===== src/rtl/lc3_control_fsm_if.sv =====
// Control/handshake bundle between the LC3 sequencer and the datapath it steers.
// The sequencer uses the master modport; the datapath/memory side uses slave.
interface lc3_control_fsm_if;
  logic [15:0] ir;
  logic [15:0] wb_data;
  logic        mem_ready;

  logic        rd_le;
  logic        reg_control;
  logic        ld_mar;
  logic        ld_mdr;
  logic        ld_ir;
  logic        ld_pc;
  logic        mar_sel;
  logic        pc_sel;
  logic [1:0]  alu_op;
  logic        mem_en;
  logic        mem_we;
  logic [2:0]  cc;
  logic        halted;
  logic        bus_error;

  modport master (
    input  ir, wb_data, mem_ready,
    output rd_le, reg_control, ld_mar, ld_mdr, ld_ir, ld_pc, mar_sel, pc_sel,
           alu_op, mem_en, mem_we, cc, halted, bus_error
  );

  modport slave (
    output ir, wb_data, mem_ready,
    input  rd_le, reg_control, ld_mar, ld_mdr, ld_ir, ld_pc, mar_sel, pc_sel,
           alu_op, mem_en, mem_we, cc, halted, bus_error
  );
endinterface


===== src/rtl/lc3_control_fsm.sv =====
// Multi-cycle LC3 instruction sequencer: fetch/decode/execute/memory/writeback
// control strobes, N/Z/P condition codes, branch resolution and memory timeout.
module lc3_control_fsm #(
  parameter int unsigned MEM_TIMEOUT = 255
) (
  input  logic                  clk,
  input  logic                  rst_n,
  lc3_control_fsm_if.master     bus
);

  localparam logic [3:0] OP_BR   = 4'b0000;
  localparam logic [3:0] OP_ADD  = 4'b0001;
  localparam logic [3:0] OP_LD   = 4'b0010;
  localparam logic [3:0] OP_ST   = 4'b0011;
  localparam logic [3:0] OP_AND  = 4'b0101;
  localparam logic [3:0] OP_LDR  = 4'b0110;
  localparam logic [3:0] OP_STR  = 4'b0111;
  localparam logic [3:0] OP_NOT  = 4'b1001;
  localparam logic [3:0] OP_JMP  = 4'b1100;
  localparam logic [3:0] OP_LEA  = 4'b1110;
  localparam logic [3:0] OP_TRAP = 4'b1111;

  // Counter value seen during the last permitted wait cycle.
  localparam logic [7:0] LAST_WAIT = 8'(MEM_TIMEOUT - 1);

  typedef enum logic [3:0] {
    FETCH, FETCH_MEM, LOAD_IR, DECODE, EXEC, MEM_ADDR, MEM_ACCESS, WRITEBACK, HALT
  } state_e;

  state_e      state, next_state;
  logic [7:0]  wait_cnt;
  logic [2:0]  cc_q;
  logic        bus_error_q;
  logic        cnt_inc;
  logic        err_set;
  logic [3:0]  opcode;
  logic [1:0]  alu_dec;
  logic        is_store;
  logic        unused_ir_bits;

  assign opcode         = bus.ir[15:12];
  assign is_store       = (opcode == OP_ST) || (opcode == OP_STR);
  assign unused_ir_bits = ^bus.ir[8:0];

  always_comb begin
    case (opcode)
      OP_ADD:  alu_dec = 2'b00;
      OP_AND:  alu_dec = 2'b01;
      OP_NOT:  alu_dec = 2'b10;
      default: alu_dec = 2'b11;
    endcase
  end

  // NOTE: every output gets a default before the case so no path leaves a
  // signal unassigned, which would otherwise infer a latch.
  always_comb begin
    next_state      = state;
    cnt_inc         = 1'b0;
    err_set         = 1'b0;
    bus.rd_le       = 1'b0;
    bus.reg_control = 1'b0;
    bus.ld_mar      = 1'b0;
    bus.ld_mdr      = 1'b0;
    bus.ld_ir       = 1'b0;
    bus.ld_pc       = 1'b0;
    bus.mar_sel     = 1'b0;
    bus.pc_sel      = 1'b0;
    bus.alu_op      = 2'b00;
    bus.mem_en      = 1'b0;
    bus.mem_we      = 1'b0;

    // NOTE: strobes are qualified by rst_n so they drop the instant reset is
    // asserted, not at the next edge; the state register alone cannot do that.
    if (rst_n) begin
      case (state)
        FETCH: begin
          bus.ld_mar = 1'b1;
          bus.ld_pc  = 1'b1;
          next_state = FETCH_MEM;
        end

        FETCH_MEM, MEM_ACCESS: begin
          bus.mem_en = 1'b1;
          bus.mem_we = (state == MEM_ACCESS) && is_store;
          if (bus.mem_ready) begin
            if (state == FETCH_MEM) begin
              bus.ld_mdr = 1'b1;
              next_state = LOAD_IR;
            end else if (is_store) begin
              next_state = FETCH;
            end else begin
              bus.ld_mdr = 1'b1;
              next_state = WRITEBACK;
            end
          end else begin
            cnt_inc = 1'b1;
            if (wait_cnt == LAST_WAIT) begin
              err_set    = 1'b1;
              next_state = HALT;
            end
          end
        end

        LOAD_IR: begin
          bus.ld_ir  = 1'b1;
          next_state = DECODE;
        end

        DECODE: begin
          bus.alu_op = alu_dec;
          case (opcode)
            OP_ADD, OP_AND, OP_NOT, OP_LEA, OP_BR, OP_JMP: next_state = EXEC;
            OP_LD, OP_ST, OP_LDR, OP_STR:                  next_state = MEM_ADDR;
            OP_TRAP:                                       next_state = HALT;
            default:                                       next_state = FETCH;
          endcase
        end

        EXEC: begin
          // ALU op stays on so Y is valid for the register/PC load at the edge.
          bus.alu_op = alu_dec;
          case (opcode)
            OP_ADD, OP_AND, OP_NOT, OP_LEA: bus.rd_le = 1'b1;
            OP_BR: begin
              if ((bus.ir[11:9] & cc_q) != 3'b000) begin
                bus.ld_pc  = 1'b1;
                bus.pc_sel = 1'b1;
              end
            end
            OP_JMP: begin
              bus.ld_pc  = 1'b1;
              bus.pc_sel = 1'b1;
            end
            default: ;
          endcase
          next_state = FETCH;
        end

        MEM_ADDR: begin
          bus.ld_mar  = 1'b1;
          bus.mar_sel = 1'b1;
          bus.alu_op  = 2'b11;
          next_state  = MEM_ACCESS;
        end

        WRITEBACK: begin
          bus.rd_le       = 1'b1;
          bus.reg_control = 1'b1;
          next_state      = FETCH;
        end

        HALT:    ;
        default: next_state = FETCH;
      endcase
    end
  end

  // NOTE: all sequential state uses non-blocking assignments so every register
  // samples the pre-edge values regardless of statement order.
  always_ff @(posedge clk or negedge rst_n) begin
    if (!rst_n) begin
      state       <= FETCH;
      wait_cnt    <= 8'd0;
      cc_q        <= 3'b010;
      bus_error_q <= 1'b0;
    end else begin
      state <= next_state;

      if (next_state != state &&
          (next_state == FETCH_MEM || next_state == MEM_ACCESS))
        wait_cnt <= 8'd0;
      else if (cnt_inc)
        wait_cnt <= wait_cnt + 8'd1;

      if (bus.rd_le) begin
        if (bus.wb_data[15])            cc_q <= 3'b100;
        else if (bus.wb_data == 16'h0)  cc_q <= 3'b010;
        else                            cc_q <= 3'b001;
      end

      if (err_set)
        bus_error_q <= 1'b1;
    end
  end

  assign bus.cc        = cc_q;
  assign bus.bus_error = bus_error_q;
  assign bus.halted    = (state == HALT);

endmodule


===== src/flat_wrapper.sv =====
// flat-port wrapper written by rule: the top's interface ports become plain ports
module lc3_control_fsm_flat 
#(
  parameter int unsigned MEM_TIMEOUT = 255
)
  (clk, rst_n, bus_ir, bus_wb_data, bus_mem_ready, bus_rd_le, bus_reg_control, bus_ld_mar, bus_ld_mdr, bus_ld_ir, bus_ld_pc, bus_mar_sel, bus_pc_sel, bus_alu_op, bus_mem_en, bus_mem_we, bus_cc, bus_halted, bus_bus_error);
  lc3_control_fsm_if bus_i ();
  input  logic clk;
  input  logic rst_n;
  input wire logic [$bits(bus_i.ir)-1:0] bus_ir;
  input wire logic [$bits(bus_i.wb_data)-1:0] bus_wb_data;
  input wire logic [$bits(bus_i.mem_ready)-1:0] bus_mem_ready;
  output wire logic [$bits(bus_i.rd_le)-1:0] bus_rd_le;
  output wire logic [$bits(bus_i.reg_control)-1:0] bus_reg_control;
  output wire logic [$bits(bus_i.ld_mar)-1:0] bus_ld_mar;
  output wire logic [$bits(bus_i.ld_mdr)-1:0] bus_ld_mdr;
  output wire logic [$bits(bus_i.ld_ir)-1:0] bus_ld_ir;
  output wire logic [$bits(bus_i.ld_pc)-1:0] bus_ld_pc;
  output wire logic [$bits(bus_i.mar_sel)-1:0] bus_mar_sel;
  output wire logic [$bits(bus_i.pc_sel)-1:0] bus_pc_sel;
  output wire logic [$bits(bus_i.alu_op)-1:0] bus_alu_op;
  output wire logic [$bits(bus_i.mem_en)-1:0] bus_mem_en;
  output wire logic [$bits(bus_i.mem_we)-1:0] bus_mem_we;
  output wire logic [$bits(bus_i.cc)-1:0] bus_cc;
  output wire logic [$bits(bus_i.halted)-1:0] bus_halted;
  output wire logic [$bits(bus_i.bus_error)-1:0] bus_bus_error;
  assign bus_i.ir = bus_ir;
  assign bus_i.wb_data = bus_wb_data;
  assign bus_i.mem_ready = bus_mem_ready;
  assign bus_rd_le = bus_i.rd_le;
  assign bus_reg_control = bus_i.reg_control;
  assign bus_ld_mar = bus_i.ld_mar;
  assign bus_ld_mdr = bus_i.ld_mdr;
  assign bus_ld_ir = bus_i.ld_ir;
  assign bus_ld_pc = bus_i.ld_pc;
  assign bus_mar_sel = bus_i.mar_sel;
  assign bus_pc_sel = bus_i.pc_sel;
  assign bus_alu_op = bus_i.alu_op;
  assign bus_mem_en = bus_i.mem_en;
  assign bus_mem_we = bus_i.mem_we;
  assign bus_cc = bus_i.cc;
  assign bus_halted = bus_i.halted;
  assign bus_bus_error = bus_i.bus_error;
  lc3_control_fsm #(.MEM_TIMEOUT(MEM_TIMEOUT)) u_core (.clk(clk), .rst_n(rst_n), .bus(bus_i));
endmodule

===== config.mk =====
export PLATFORM = ihp-sg13g2
export DESIGN_NAME = lc3_control_fsm_flat
export DESIGN_NICKNAME = d
export VERILOG_FILES = /design/src/rtl/lc3_control_fsm_if.sv /design/src/rtl/lc3_control_fsm.sv /design/src/flat_wrapper.sv
export SDC_FILE = /design/constraint.sdc
export NUM_CORES = 1
export LEC_CHECK = 0
export BUFFER_PORTS_ARGS = -buffer_cell sg13g2_buf_2
export CORE_MARGIN = 30
export CORE_UTILIZATION = 33
export CTS_CLUSTER_DIAMETER = 200
export DETAILED_ROUTE_END_ITERATION = 16
export MAX_ROUTING_LAYER = Metal4
export PLACE_DENSITY = 0.61
export SETUP_SLACK_MARGIN = 0.2
export SLEW_MARGIN = 0
export SYNTH_ARGS = -nofsm -noshare
export SYNTH_HDL_FRONTEND = slang
export SYNTH_SLANG_ARGS = --single-unit
export TNS_END_PERCENT = 20

===== constraint.sdc =====
create_clock -name clk -period 1.6 [get_ports clk]
set_input_delay 0.08 -clock clk [delete_from_list [all_inputs] [get_ports clk]]
set_output_delay 0.08 -clock clk [all_outputs]
set_load 0.01 [all_outputs]

==> results of run 1 <==
==> final cells by class <==
cell class	instances	area [sq um]
Fill cell	411	3507
Multi-Input combinational cell	124	1314
Sequential cell	16	792.9
Timing Repair Buffer	72	633.2
Clock buffer	8	94.35
Inverter	11	59.88
==> cell usage after synthesis, drive strengths merged <==
cell type	number
nor2b	7
and3	2
nand3	1
or2	2
inv	11
xnor2	5
nand3b	3
nor4	8
nand4	7
nand2b	10
or4	1
a22oi	4
o21ai	7
nor3	7
nand2	11
buf	5
a221oi	4
a21oi	7
and2	6
mux2	2
a21o	3
and4	3
nor2	21
xor2	3
dfrbpq	16
==> state kept, by name, indices dropped and copies added, names as in the netlist <==
signal                count
u_core.state              4
u_core.wait_cnt           8
u_core.bus.bus_error      1
u_core.bus.cc             3
==> logic make-up after synthesis <==
| family | after synthesis | share of synthesized area [%] |
|---|---|---|
| flip-flops | 16 | 36.09 |
| multiplexers | 2 | 1.755 |
| AND/OR/NAND/NOR | 89 | 38.18 |
| AO/OA/AOI/OAI | 25 | 12.27 |
| XOR/XNOR | 8 | 5.347 |
| buffers and inverters | 16 | 6.350 |
==> layer usage <==
layer | track usage [%] | vias up
Metal4 | 0 | 0
Metal3 | 5.603 | 16
Metal5 | - | -
Metal1 | - | 711
Metal2 | 9.281 | 536
==> layout by cell type, fill, tap and decap left out <==
cell      netlist  routed
buf_2           1      43
buf_1           1      30
nor2_1         21      12
inv_1          11      11
nand2_1        11      11
dfrbpq_1       16      11
nand2b_1       10       9
nor2_2          0       9
nand4_1         7       7
nor3_1          7       7
o21ai_1         7       7
a21oi_1         7       7
and2_1          6       6
nor2b_1         7       6
nor4_1          7       5
xnor2_1         5       5
buf_4           1       5
dfrbpq_2        0       5
a22oi_1         4       4
a221oi_1        4       4
nand3b_1        3       3
a21o_1          3       3
nor4_2          1       3
xor2_1          3       3
or2_1           2       2
and4_1          2       2
and3_1          2       2
buf_8           2       2
nor2b_2         0       1
or4_1           1       1
and4_2          1       1
mux2_2          1       1
nand2b_2        0       1
nand3_1         1       1
mux2_1          1       1
==> power by group <==
part           switching (mW)  internal [mW]
sequential             0.0542          0.651
clock                  0.0910          0.135
combinational           0.384          0.398
total                   0.529           1.19
==> worst paths after layout <==
kind / from / end
worst max-delay path: u_core.wait_cnt[4] / bus_ld_mar
worst min-delay path: bus_wb_data[15] / u_core.bus.cc[2]
worst max register to register: u_core.wait_cnt[4] / u_core.wait_cnt[1]
worst min register to register: u_core.bus.bus_error / u_core.bus.bus_error
max in group asynchronous: rst_n / u_core.bus.bus_error
min in group asynchronous: rst_n / u_core.wait_cnt[5]
==> repair_timing <==
action,4_1_cts,5_1_grt
pin swaps,4,7
setup buffers,5,3
gates resized for setup,4,7
setup endpoints to repair,13,14
endpoints found under the hold margin,0,0
==> results.md, run 1 <==
- Status: finished with violations
- Failing checks: negative setup slack
- Post-DP HPWL: approximately 4500 um
- WL final: around 5400 um
- Residual DRC: 0
- CP Class: reg2out
- Final WS setup: -0.05892 ns
- Initial core utilization: between 30% and 40%
- Number of port buffers: 42
- TritonRoute pass-1 iters: 4
- Hold-critical path depth: 2
- Clock Tree Root: buf_4
- Hold slack: around 0.11 ns
- Final Hold Vio Count: 0
- Tapcell Cnt: 0
- Seq cells post-synth: 16
- Cell count along the critical path: 10
- Synth Net Count: 191
- Critical Path RT: roughly 1.5 ns
- CORE AREA: between 0.006 and 0.007 sq mm
- Largest net degree at the start of global routing: 9
- CTS Hold Bufs: 0
- Leading area contributor after synthesis: dfrbpq_1
- Setup-failing EPs final: 9
- Final core occ: a little under half
- Max VDD drop: around 0.0037 V
- Design Area, Final: between 0.002 and 0.003 sq mm
- Seq/Total Area, Yosys: 36.09%
- DRT iter0 DRCs: 91
- Tightest Pin Transition: ~0.22 ns
- Wirelength per Cell: approximately 23 um
- Layout cell share with drive strength beyond 1: 30.74%
- Max-Cap Viols: 0
- CP delay by family, top: simple AND/OR/NAND/NOR gates
- First-pass GRT wire length: about 8000 um
- Endpoint class of the critical path: primary output
- Placed Cells incl. Taps: around 220
- Place WS: 0.05148 ns
- Number of diodes: 0
- Worst-skew pair later-pin latency: about 0.18 ns
- CP arrival: around 1.6 ns
- H-tree levels: 2
- Number of global-route vias before repair: ~1,300
- Period utilization: 103.7%
- Via density: between 5 and 6
- RSZ-0062 raised after global routing: true
- Metal2 Wirelength: 3176 um
- Max-fanout violation count: 0
- Setup TNS: -0.3147 ns
- Reg2reg path depth: 11
- Total Power: 1.715 mW
- Max Slew Vio Count: 0
- CTS sink cnt: 16
- Antenna violations before repair: 0
- Die area: roughly 0.02 sq mm
- CP startpoint kind: register
- Clock buffer depth: 2
- Max Clk Rate: about 600 MHz
- Routed length on Metal4: ~50 um
- Yosys cell types: 31
- Critical Path Max Stage Delay: 0.22 ns
- Cells along the critical path: nand4_1 > or4_1 > buf_1 > buf_1 > and2_1 > a221oi_1 > nor4_2 > mux2_2 > buf_8 > buf_8
- Gr usage total: around 5%
- Critical path buffers and inverters: 4
- Top post-synthesis cells by area: dfrbpq_1 (36%), nor2_1 (7.0%), nand2b_1 (4.2%), nand2_1 (3.7%), nand4_1 (3.5%)
- Power Dens Cells: a little under 600 mW/mm^2
- I/O pins: 52
- GP Congestion: 0.6707
- Grt total ovfl: 0
- Syn-to-layout area delta: 33.25%
- Synth warn: 1
- Max Fanout on Critical Path: 2
- Die Width: ~140 um
- Avg Cell Area, Syn: between 10 and 15 sq um
- Row count: 21
- Antenna-violating nets left: 0
- Placement Cell Area: between 0.002 and 0.003 sq mm
- Total CTS buffers: 5
- Yosys top cell area share: a little over a third
- Worst Hold Class: in2reg
- Setup slack, reg-to-reg: -0.04 ns
- CTS tree: built
- Leak Pwr: 230.7 nW
- Slew headroom: a little over 90%
- Vias: 1,263
- Final Critical Period: ~1.7 ns
- Post-Synthesis Cells: around 160
- Mapped cell area: approximately 0.0022 sq mm
- Slowest library cell on the worst path: or4_1
- Die Y: 141.1 um
- Top sig layer: Metal4
- Clock skew: 0.0009484 ns
- Layout Nets: about 270
- CTS clk-pin slew, worst paths: 0.04 ns
- DR WL Metal3: about 2100 um
- Non-filler instance count after layout: between 200 and 250
Note: power is estimated with default switching activity, not from simulation.
==> run 2, diff against run 1 <==
BUFFER_PORTS_ARGS = not set   (was -buffer_cell sg13g2_buf_2)
DONT_BUFFER_PORTS = 1   (was not set)
PLACE_DENSITY = 0.51   (was 0.61)
clock period = 2 ns   (was 1.6 ns; I/O delays follow)
==> run 2 against run 1 <==
The run now ends clean. Wire length shrank 6.2%. Non-clock buffer count shrank 63. Sequential power down 19%. Cell area decreased by 22%. Cell count fell by 29%. Clock skew grew 0.0037 ns. Global-route usage shrank 0.25 points.
==> results.md, run 2 (same netlist as run 1, synthesis figures left out) <==
- Status: finished, final reports clean (was finished with violations)
- Clock Tree Root: buf_4 (unchanged)
- CORE AREA: 0.006401 sq mm (unchanged)
- Wirelength per Cell: 30.51 um (was 23.23 um)
- CTS sink cnt: 16 (unchanged)
- GP Congestion: 0.6206 (was 0.6707)
- CP startpoint kind: register (unchanged)
- Max Slew Vio Count: 0 (unchanged)
- H-tree levels: 2 (unchanged)
- Antenna-violating nets left: 0 (unchanged)
- Tapcell Cnt: 0 (unchanged)
- DRT iter0 DRCs: 63 (was 91)
- Final Hold Vio Count: 0 (unchanged)
- Leak Pwr: 263.3 nW (was 230.7 nW)
- Layout Nets: 202 (was 265)
- Multi-input logic area: 0.001261 sq mm (was 0.001314 sq mm)
- Die Y: 141.1 um (unchanged)
- RSZ-0062 raised after global routing: false (was true)
- Clock skew: 0.004631 ns (was 0.0009484 ns)
- Slowest library cell on the worst path: or4_1 (unchanged)
- Critical Path Max Stage Delay: 0.24 ns (was 0.22 ns)
- Vias: 1,103 (was 1,263)
- Endpoint class of the critical path: primary output (unchanged)
- Max Fanout on Critical Path: 8 (was 2)
- First-pass GRT wire length: 7473 um (was 7999 um)
- Tightest Pin Transition: 0.3909 ns (was 0.2177 ns)
- Row count: 21 (unchanged)
- Die Width: 141.1 um (unchanged)
- Post-DP HPWL: 4191 um (was 4518 um)
- Setup-failing EPs final: 0 (was 9)
- Switch Pwr: 0.3585 mW (was 0.5293 mW)
- Final Critical Period: around 1.7 ns
- Layout cell share with drive strength beyond 1: 7.273% (was 30.74%)
- Number of global-route vias before repair: 1,108 (was 1,288)
- Syn-to-layout area delta: 3.509% (was 33.25%)
- Number of diodes: 0 (unchanged)
- CTS clk-pin slew, worst paths: 0.04 ns (about the same)
- Max-Cap Viols: 0 (unchanged)
- Fillers: 434 (was 411)
- CP Class: reg2out (unchanged)
- Power Dens Cells: 512.1 mW/mm^2 (was 592.5 mW/mm^2)
- Largest reg by FF count: u_core.wait_cnt (unchanged)
- Grt total ovfl: 0 (unchanged)
- Worst-skew pair later-pin latency: 0.18 ns (about the same)
- Placed Cells incl. Taps: 157 (was 215)
- Internal Power: 0.7924 mW (was 1.185 mW)
- WL final: 5034 um (was 5366 um)
- Cells along the critical path: nand4_1 > or4_1 > a22oi_1 > nand2b_1 > a221oi_1 > buf_2 > mux2_2 > buf_2 (was nand4_1 > or4_1 > buf_1 > buf_1 > and2_1 > a221oi_1 > nor4_2 > mux2_2 > buf_8 > buf_8)
- Die area: 0.01992 sq mm (unchanged)
- Via density: 6.685 (was 5.468)
- CTS tree: built (unchanged)
- Commonest non-fill, non-tap cells in the layout: nor2_1 (21), dfrbpq_1 (15), inv_1 (11), nand2_1 (11), nand2b_1 (10) (was buf_2 (43), buf_1 (30), nor2_1 (12))
- Period utilization: between 80 and 90%
- Initial core utilization: 33.93% (unchanged)
- CP most frequent cell: buf_2
- Combinational Power Share: 36.3% (was 45.6%)
- Number of port buffers: 0 (was 42)
- Gr usage total: 4.766% (was 5.017%)
- Residual DRC: 0 (unchanged)
- Largest net degree at the start of global routing: 29 (was 9)
- Sequential cell area: 785.6 sq um (was 792.9 sq um)
- Total CTS buffers: 5 (unchanged)
- Sequential Power Share: 49.6% (was 41.2%)
- CTS Hold Bufs: 0 (unchanged)
- Max VDD drop: 0.004480 V (was 0.003687 V)
- Setup TNS: 0 ns (was -0.3147 ns)
- Slew headroom: 84.41% (was 91.32%)
- Max Clk Rate: 601.8 MHz
- Max reg flops: 8 (unchanged)
- Sw Share: 31.14% (was 30.87%)
- TritonRoute pass-1 iters: 4 (unchanged)
- Antenna violations before repair: 0 (unchanged)
- Clock power share: 14.2% (was 13.2%)
- Max-fanout violation count: 0 (unchanged)
- I/O pins: 52 (unchanged)
- Worst Hold Class: in2async (was in2reg)
- Critical Path RT: 1.90 ns (was 1.52 ns)
- Most common cell after layout, fill and taps aside: nor2_1 (was buf_2)
- Non-filler instance count after layout: 165 (was 231)
- Clock buffer depth: 2 (unchanged)
- CP arrival: 1.56 ns (was 1.58 ns)
[run 2: changes by cell type in the layout (fill, tap and decap cells not counted), sizes merged]
cell and change:
buf -66
[run 2: worst max-delay path, delay by kind of cell (launching register included)]
kind	cells	cell delay, ns
buffers and inverters	2	0.26
AND/OR/NAND/NOR	3	0.47
flip-flops	1	0.20
AO/OA/AOI/OAI	2	0.27
multiplexers	1	0.18
[run 2: final timing paths]
path	start	end	slack, ns	cells after the start
hold reg to reg	u_core.bus.bus_error	u_core.bus.bus_error	0.32	1
max in group asynchronous	rst_n	u_core.wait_cnt[5]	1.96	0
min in group clk	bus_wb_data[15]	u_core.bus.cc[2]	0.05	1
setup reg to reg	u_core.state[1]	u_core.wait_cnt[7]	0.40	8
hold / removal	rst_n	u_core.wait_cnt[0]	0.02	0
setup / recovery	u_core.wait_cnt[1]	bus_ld_mar	0.34	8
[run 2: per-layer routing]
layer / track usage (%) / wire, um
Metal5: - / 0
Metal3: 5.050 / 1940
Metal4: 0 / 44
Metal2: 9.166 / 3048
[run 2: timing repair]
action                                  CTS  global route
resized for setup                         0             2
setup buffers                             1             2
endpoints found under the setup margin    1            12
pin swaps                                 1             4
[run 2: final cells by class]
| cell class | count | area share (%) |
|---|---|---|
| multi-input cells | 124 | 56.09 |
| flip-flops and latches | 16 | 34.95 |
| clock buffers | 5 | 3.228 |
| repair buffers | 9 | 3.067 |
| inverters | 11 | 2.663 |
[run 2: power groups by stage]
stage / combinational [mW] / clock [mW] / sequential (mW)
after floorplan: 0.340 / 0 / 0.561
after global placement: 0.396 / 0 / 0.575
after detailed placement: 0.399 / 0 / 0.576
after CTS: 0.404 / 0.170 / 0.571
after global routing: 0.464 / 0.181 / 0.579
final: 0.418 / 0.163 / 0.570
[run 2: metrics by stage]
stage | worst slack (ns) | power [mW] | instance area (sq um) | util (%) | hold slack (ns)
3_5_place_dp | 0.2496 | 0.9745 | 2139 | 33.42 | 0.2131
6_report | 0.3383 | 1.151 | 2248 | 35.12 | 0.01542
2_1_floorplan | 0.5678 | 0.9002 | 2172 | - | 0.1970
5_1_grt | 0.2003 | 1.224 | 2248 | 35.12 | 0.01578
3_3_place_gp | 0.2688 | 0.9714 | 2139 | 33.42 | 0.2126
4_1_cts | 0.2065 | 1.146 | 2219 | 34.67 | 0.01747
==> run 3, diff against run 2 <==
PLACE_DENSITY = 0.53   (was 0.51)
clock period = 1.5 ns   (was 2 ns; I/O delays follow)
==> run 3 against run 2 <==
The flow now finishes with violations (negative setup slack). Largest cell class unchanged. Critical endpoint unchanged. Cell area up 18%. First-iteration DRC count up 3.2%. Cell count up 18%. Sequential share of layout area down 5.3 points. Critical path type unchanged.
==> results.md, run 3 (same netlist as run 1, synthesis figures left out) <==
- Status: finished with violations (was finished, final reports clean)
- Failing checks: negative setup slack
- Via density: 6.433 (was 6.685)
- Residual DRC: 0 (unchanged)
- Final Critical Period: 1.615 ns
- RSZ-0062 raised after global routing: true (was false)
- WL final: 5993 um (was 5034 um)
- Non-filler instance count after layout: 194 (was 165)
- Fillers: 420 (was 434)
- Design Area, Final: 0.002664 sq mm (was 0.002248 sq mm)
- GRT Max-Usage Layer: Metal2 (unchanged)
- Max Clk Rate: ~620 MHz
- Number of port buffers: 0 (unchanged)
- Endpoint class of the critical path: primary output (unchanged)
- I/O pins: 52 (unchanged)
- Gr usage total: 5.563% (was 4.766%)
- Max Fanout on Critical Path: 3 (was 8)
- Max VDD drop: 0.003763 V (was 0.004480 V)
- Clock buffer depth: 2 (unchanged)
- Worst reg2reg path startpoint: u_core.wait_cnt[3] (was u_core.state[1])
- Slew headroom: 90.23% (was 84.41%)
- Slowest library cell on the worst path: mux2_2 (was or4_1)
- Total CTS buffers: 5 (unchanged)
- Final Hold Vio Count: 0 (unchanged)
- Placement Cell Area: 0.002342 sq mm (was 0.002139 sq mm)
- Die Width: 141.1 um (unchanged)
- CTS sink cnt: 16 (unchanged)
- Largest net degree at the start of global routing: 22 (was 29)
- Max-Cap Viols: 0 (unchanged)
- Place WS: -0.09114 ns (was 0.2496 ns)
- Number of global-route vias before repair: 1,229 (was 1,108)
- Row count: 21 (unchanged)
- Multi-input logic area: 0.001335 sq mm (was 0.001261 sq mm)
- Wirelength per Cell: 30.89 um (was 30.51 um)
- Max reg flops: 8 (unchanged)
- CP arrival: 1.54 ns (was 1.56 ns)
- Die area: 0.01992 sq mm (unchanged)
- Tightest Pin Transition: 0.2450 ns (was 0.3909 ns)
- Final WS setup: -0.1149 ns (was 0.3383 ns)
- Leak Pwr: 243.5 nW (was 263.3 nW)
- Period utilization: 107.7%
- Worst-skew pair later-pin latency: 0.19 ns (was 0.18 ns)
- Most common cell after layout, fill and taps aside: buf_1 (was nor2_1)
- Metal4 usage in global routing: 0% (unchanged)
- Max Slew Vio Count: 0 (unchanged)
- Setup-failing EPs final: 13 (was 0)
- Die Y: 141.1 um (unchanged)
- HP Start: bus_wb_data[15]
- Number of diodes: 0 (unchanged)
- Layout cell share with drive strength beyond 1: 18.04% (was 7.273%)
- Max-fanout violation count: 0 (unchanged)
- Critical Path RT: 1.42 ns (was 1.90 ns)
- Metal3 GRT Util: 5.603% (was 5.050%)
- Antenna-violating nets left: 0 (unchanged)
- CTS tree: built (unchanged)
- Clock skew: 0.003558 ns (was 0.004631 ns)
- Critical Path Max Stage Delay: 0.26 ns (was 0.24 ns)
- Largest reg by FF count: u_core.wait_cnt (unchanged)
- GP Congestion: 0.6466 (was 0.6206)
- GR Util Metal2: 11.07% (was 9.166%)
- Commonest non-fill, non-tap cells in the layout: buf_1 (26), dfrbpq_1 (13), nor2_1 (12) (was nor2_1 (21), dfrbpq_1 (15), inv_1 (11), nand2_1 (11), nand2b_1 (10))
- DRT iter0 DRCs: 65 (was 63)
- H-tree levels: 2 (unchanged)
- TritonRoute pass-1 iters: 4 (unchanged)
- Post-DP HPWL: 4590 um (was 4191 um)
- Crit path from: u_core.wait_cnt[3] (was u_core.wait_cnt[1])
- Sequential cell area: 789.3 sq um (was 785.6 sq um)
- Antenna violations before repair: 0 (unchanged)
- Tapcell Cnt: 0 (unchanged)
- First-pass GRT wire length: 8632 um (was 7473 um)
- Worst Hold Class: in2reg (was in2async)
- Cells along the critical path: nand4_1 > or4_1 > a22oi_1 > nand2b_1 > a221oi_1 > mux2_2 > buf_8 (was nand4_1 > or4_1 > a22oi_1 > nand2b_1 > a221oi_1 > buf_2 > mux2_2 > buf_2)
- Grt total ovfl: 0 (unchanged)
- Layout Nets: 228 (was 202)
- CP startpoint kind: register (unchanged)
- CTS clk-pin slew, worst paths: 0.04 ns (about the same)
- CORE AREA: 0.006401 sq mm (unchanged)
- Clock Tree Root: buf_4 (unchanged)
- Initial core utilization: 33.93% (unchanged)
- Power Dens Cells: 706.4 mW/mm^2 (was 512.1 mW/mm^2)
- Vias: 1,248 (was 1,103)
- Placed Cells incl. Taps: 176 (was 157)
- Syn-to-layout area delta: 22.64% (was 3.509%)
- CP Class: reg2out (unchanged)
run 3: worst paths after layout:
kind	depth (start not counted)	end	slack [ns]
max in group asynchronous	1	u_core.wait_cnt[2]	0.91
min	1	u_core.bus.cc[2]	0.04
min in group asynchronous	1	u_core.wait_cnt[1]	0.38
max	7	bus_ld_mar	-0.11
max reg2reg	9	u_core.wait_cnt[6]	-0.11
min reg2reg	1	u_core.bus.bus_error	0.32
run 3: what timing repair did:
item | CTS | global route
pin swaps | 1 | 7
gates resized for setup | 8 | 8
hold buffers | 1 | 3
hold endpoints to repair | 8 | 1
setup buffers | 5 | 1
endpoints found under the setup margin | 14 | 17
cloned | 0 | 0
run 3: power by group:
part,internal (mW),total (mW),switching (mW)
clock network,0.145,0.252,0.107
registers,0.695,0.764,0.0691
logic,0.458,0.866,0.408
total,1.30,1.88,0.584
run 3: worst max-delay path: cells and delay by family, from the launching register on:
family                 cells  cell delay, ns
buffers and inverters      1            0.09
and+or+nand+nor            3            0.47
AOI/OAI and AO/OA          2            0.34
muxes                      1            0.26
DFF                        1            0.20
run 3: through the flow:
stage	util, %	power (mW)	hold slack [ns]	TNS [ns]
floorplan	-	1.224	0.1720	0
global placement	36.59	1.429	0.1923	-0.6678
detailed placement	36.59	1.441	0.1886	-0.6995
CTS	40.05	1.828	0.005799	-0.9449
global route	41.61	1.986	0.02589	-2.868
finish	41.61	1.881	0.03693	-1.201
run 3: area by class of cell:
type / count / area share, %
multi-input cells: 124 / 50.14
flip-flops and latches: 16 / 29.63
repair buffers: 35 / 14.44
clock buffers: 8 / 3.542
inverters: 11 / 2.248
run 3: metal layers:
metal   wire (um)  vias up
Metal1          -      636
Metal2       3547      578
Metal3       2289       34
Metal4        156        0
Metal5          0        -
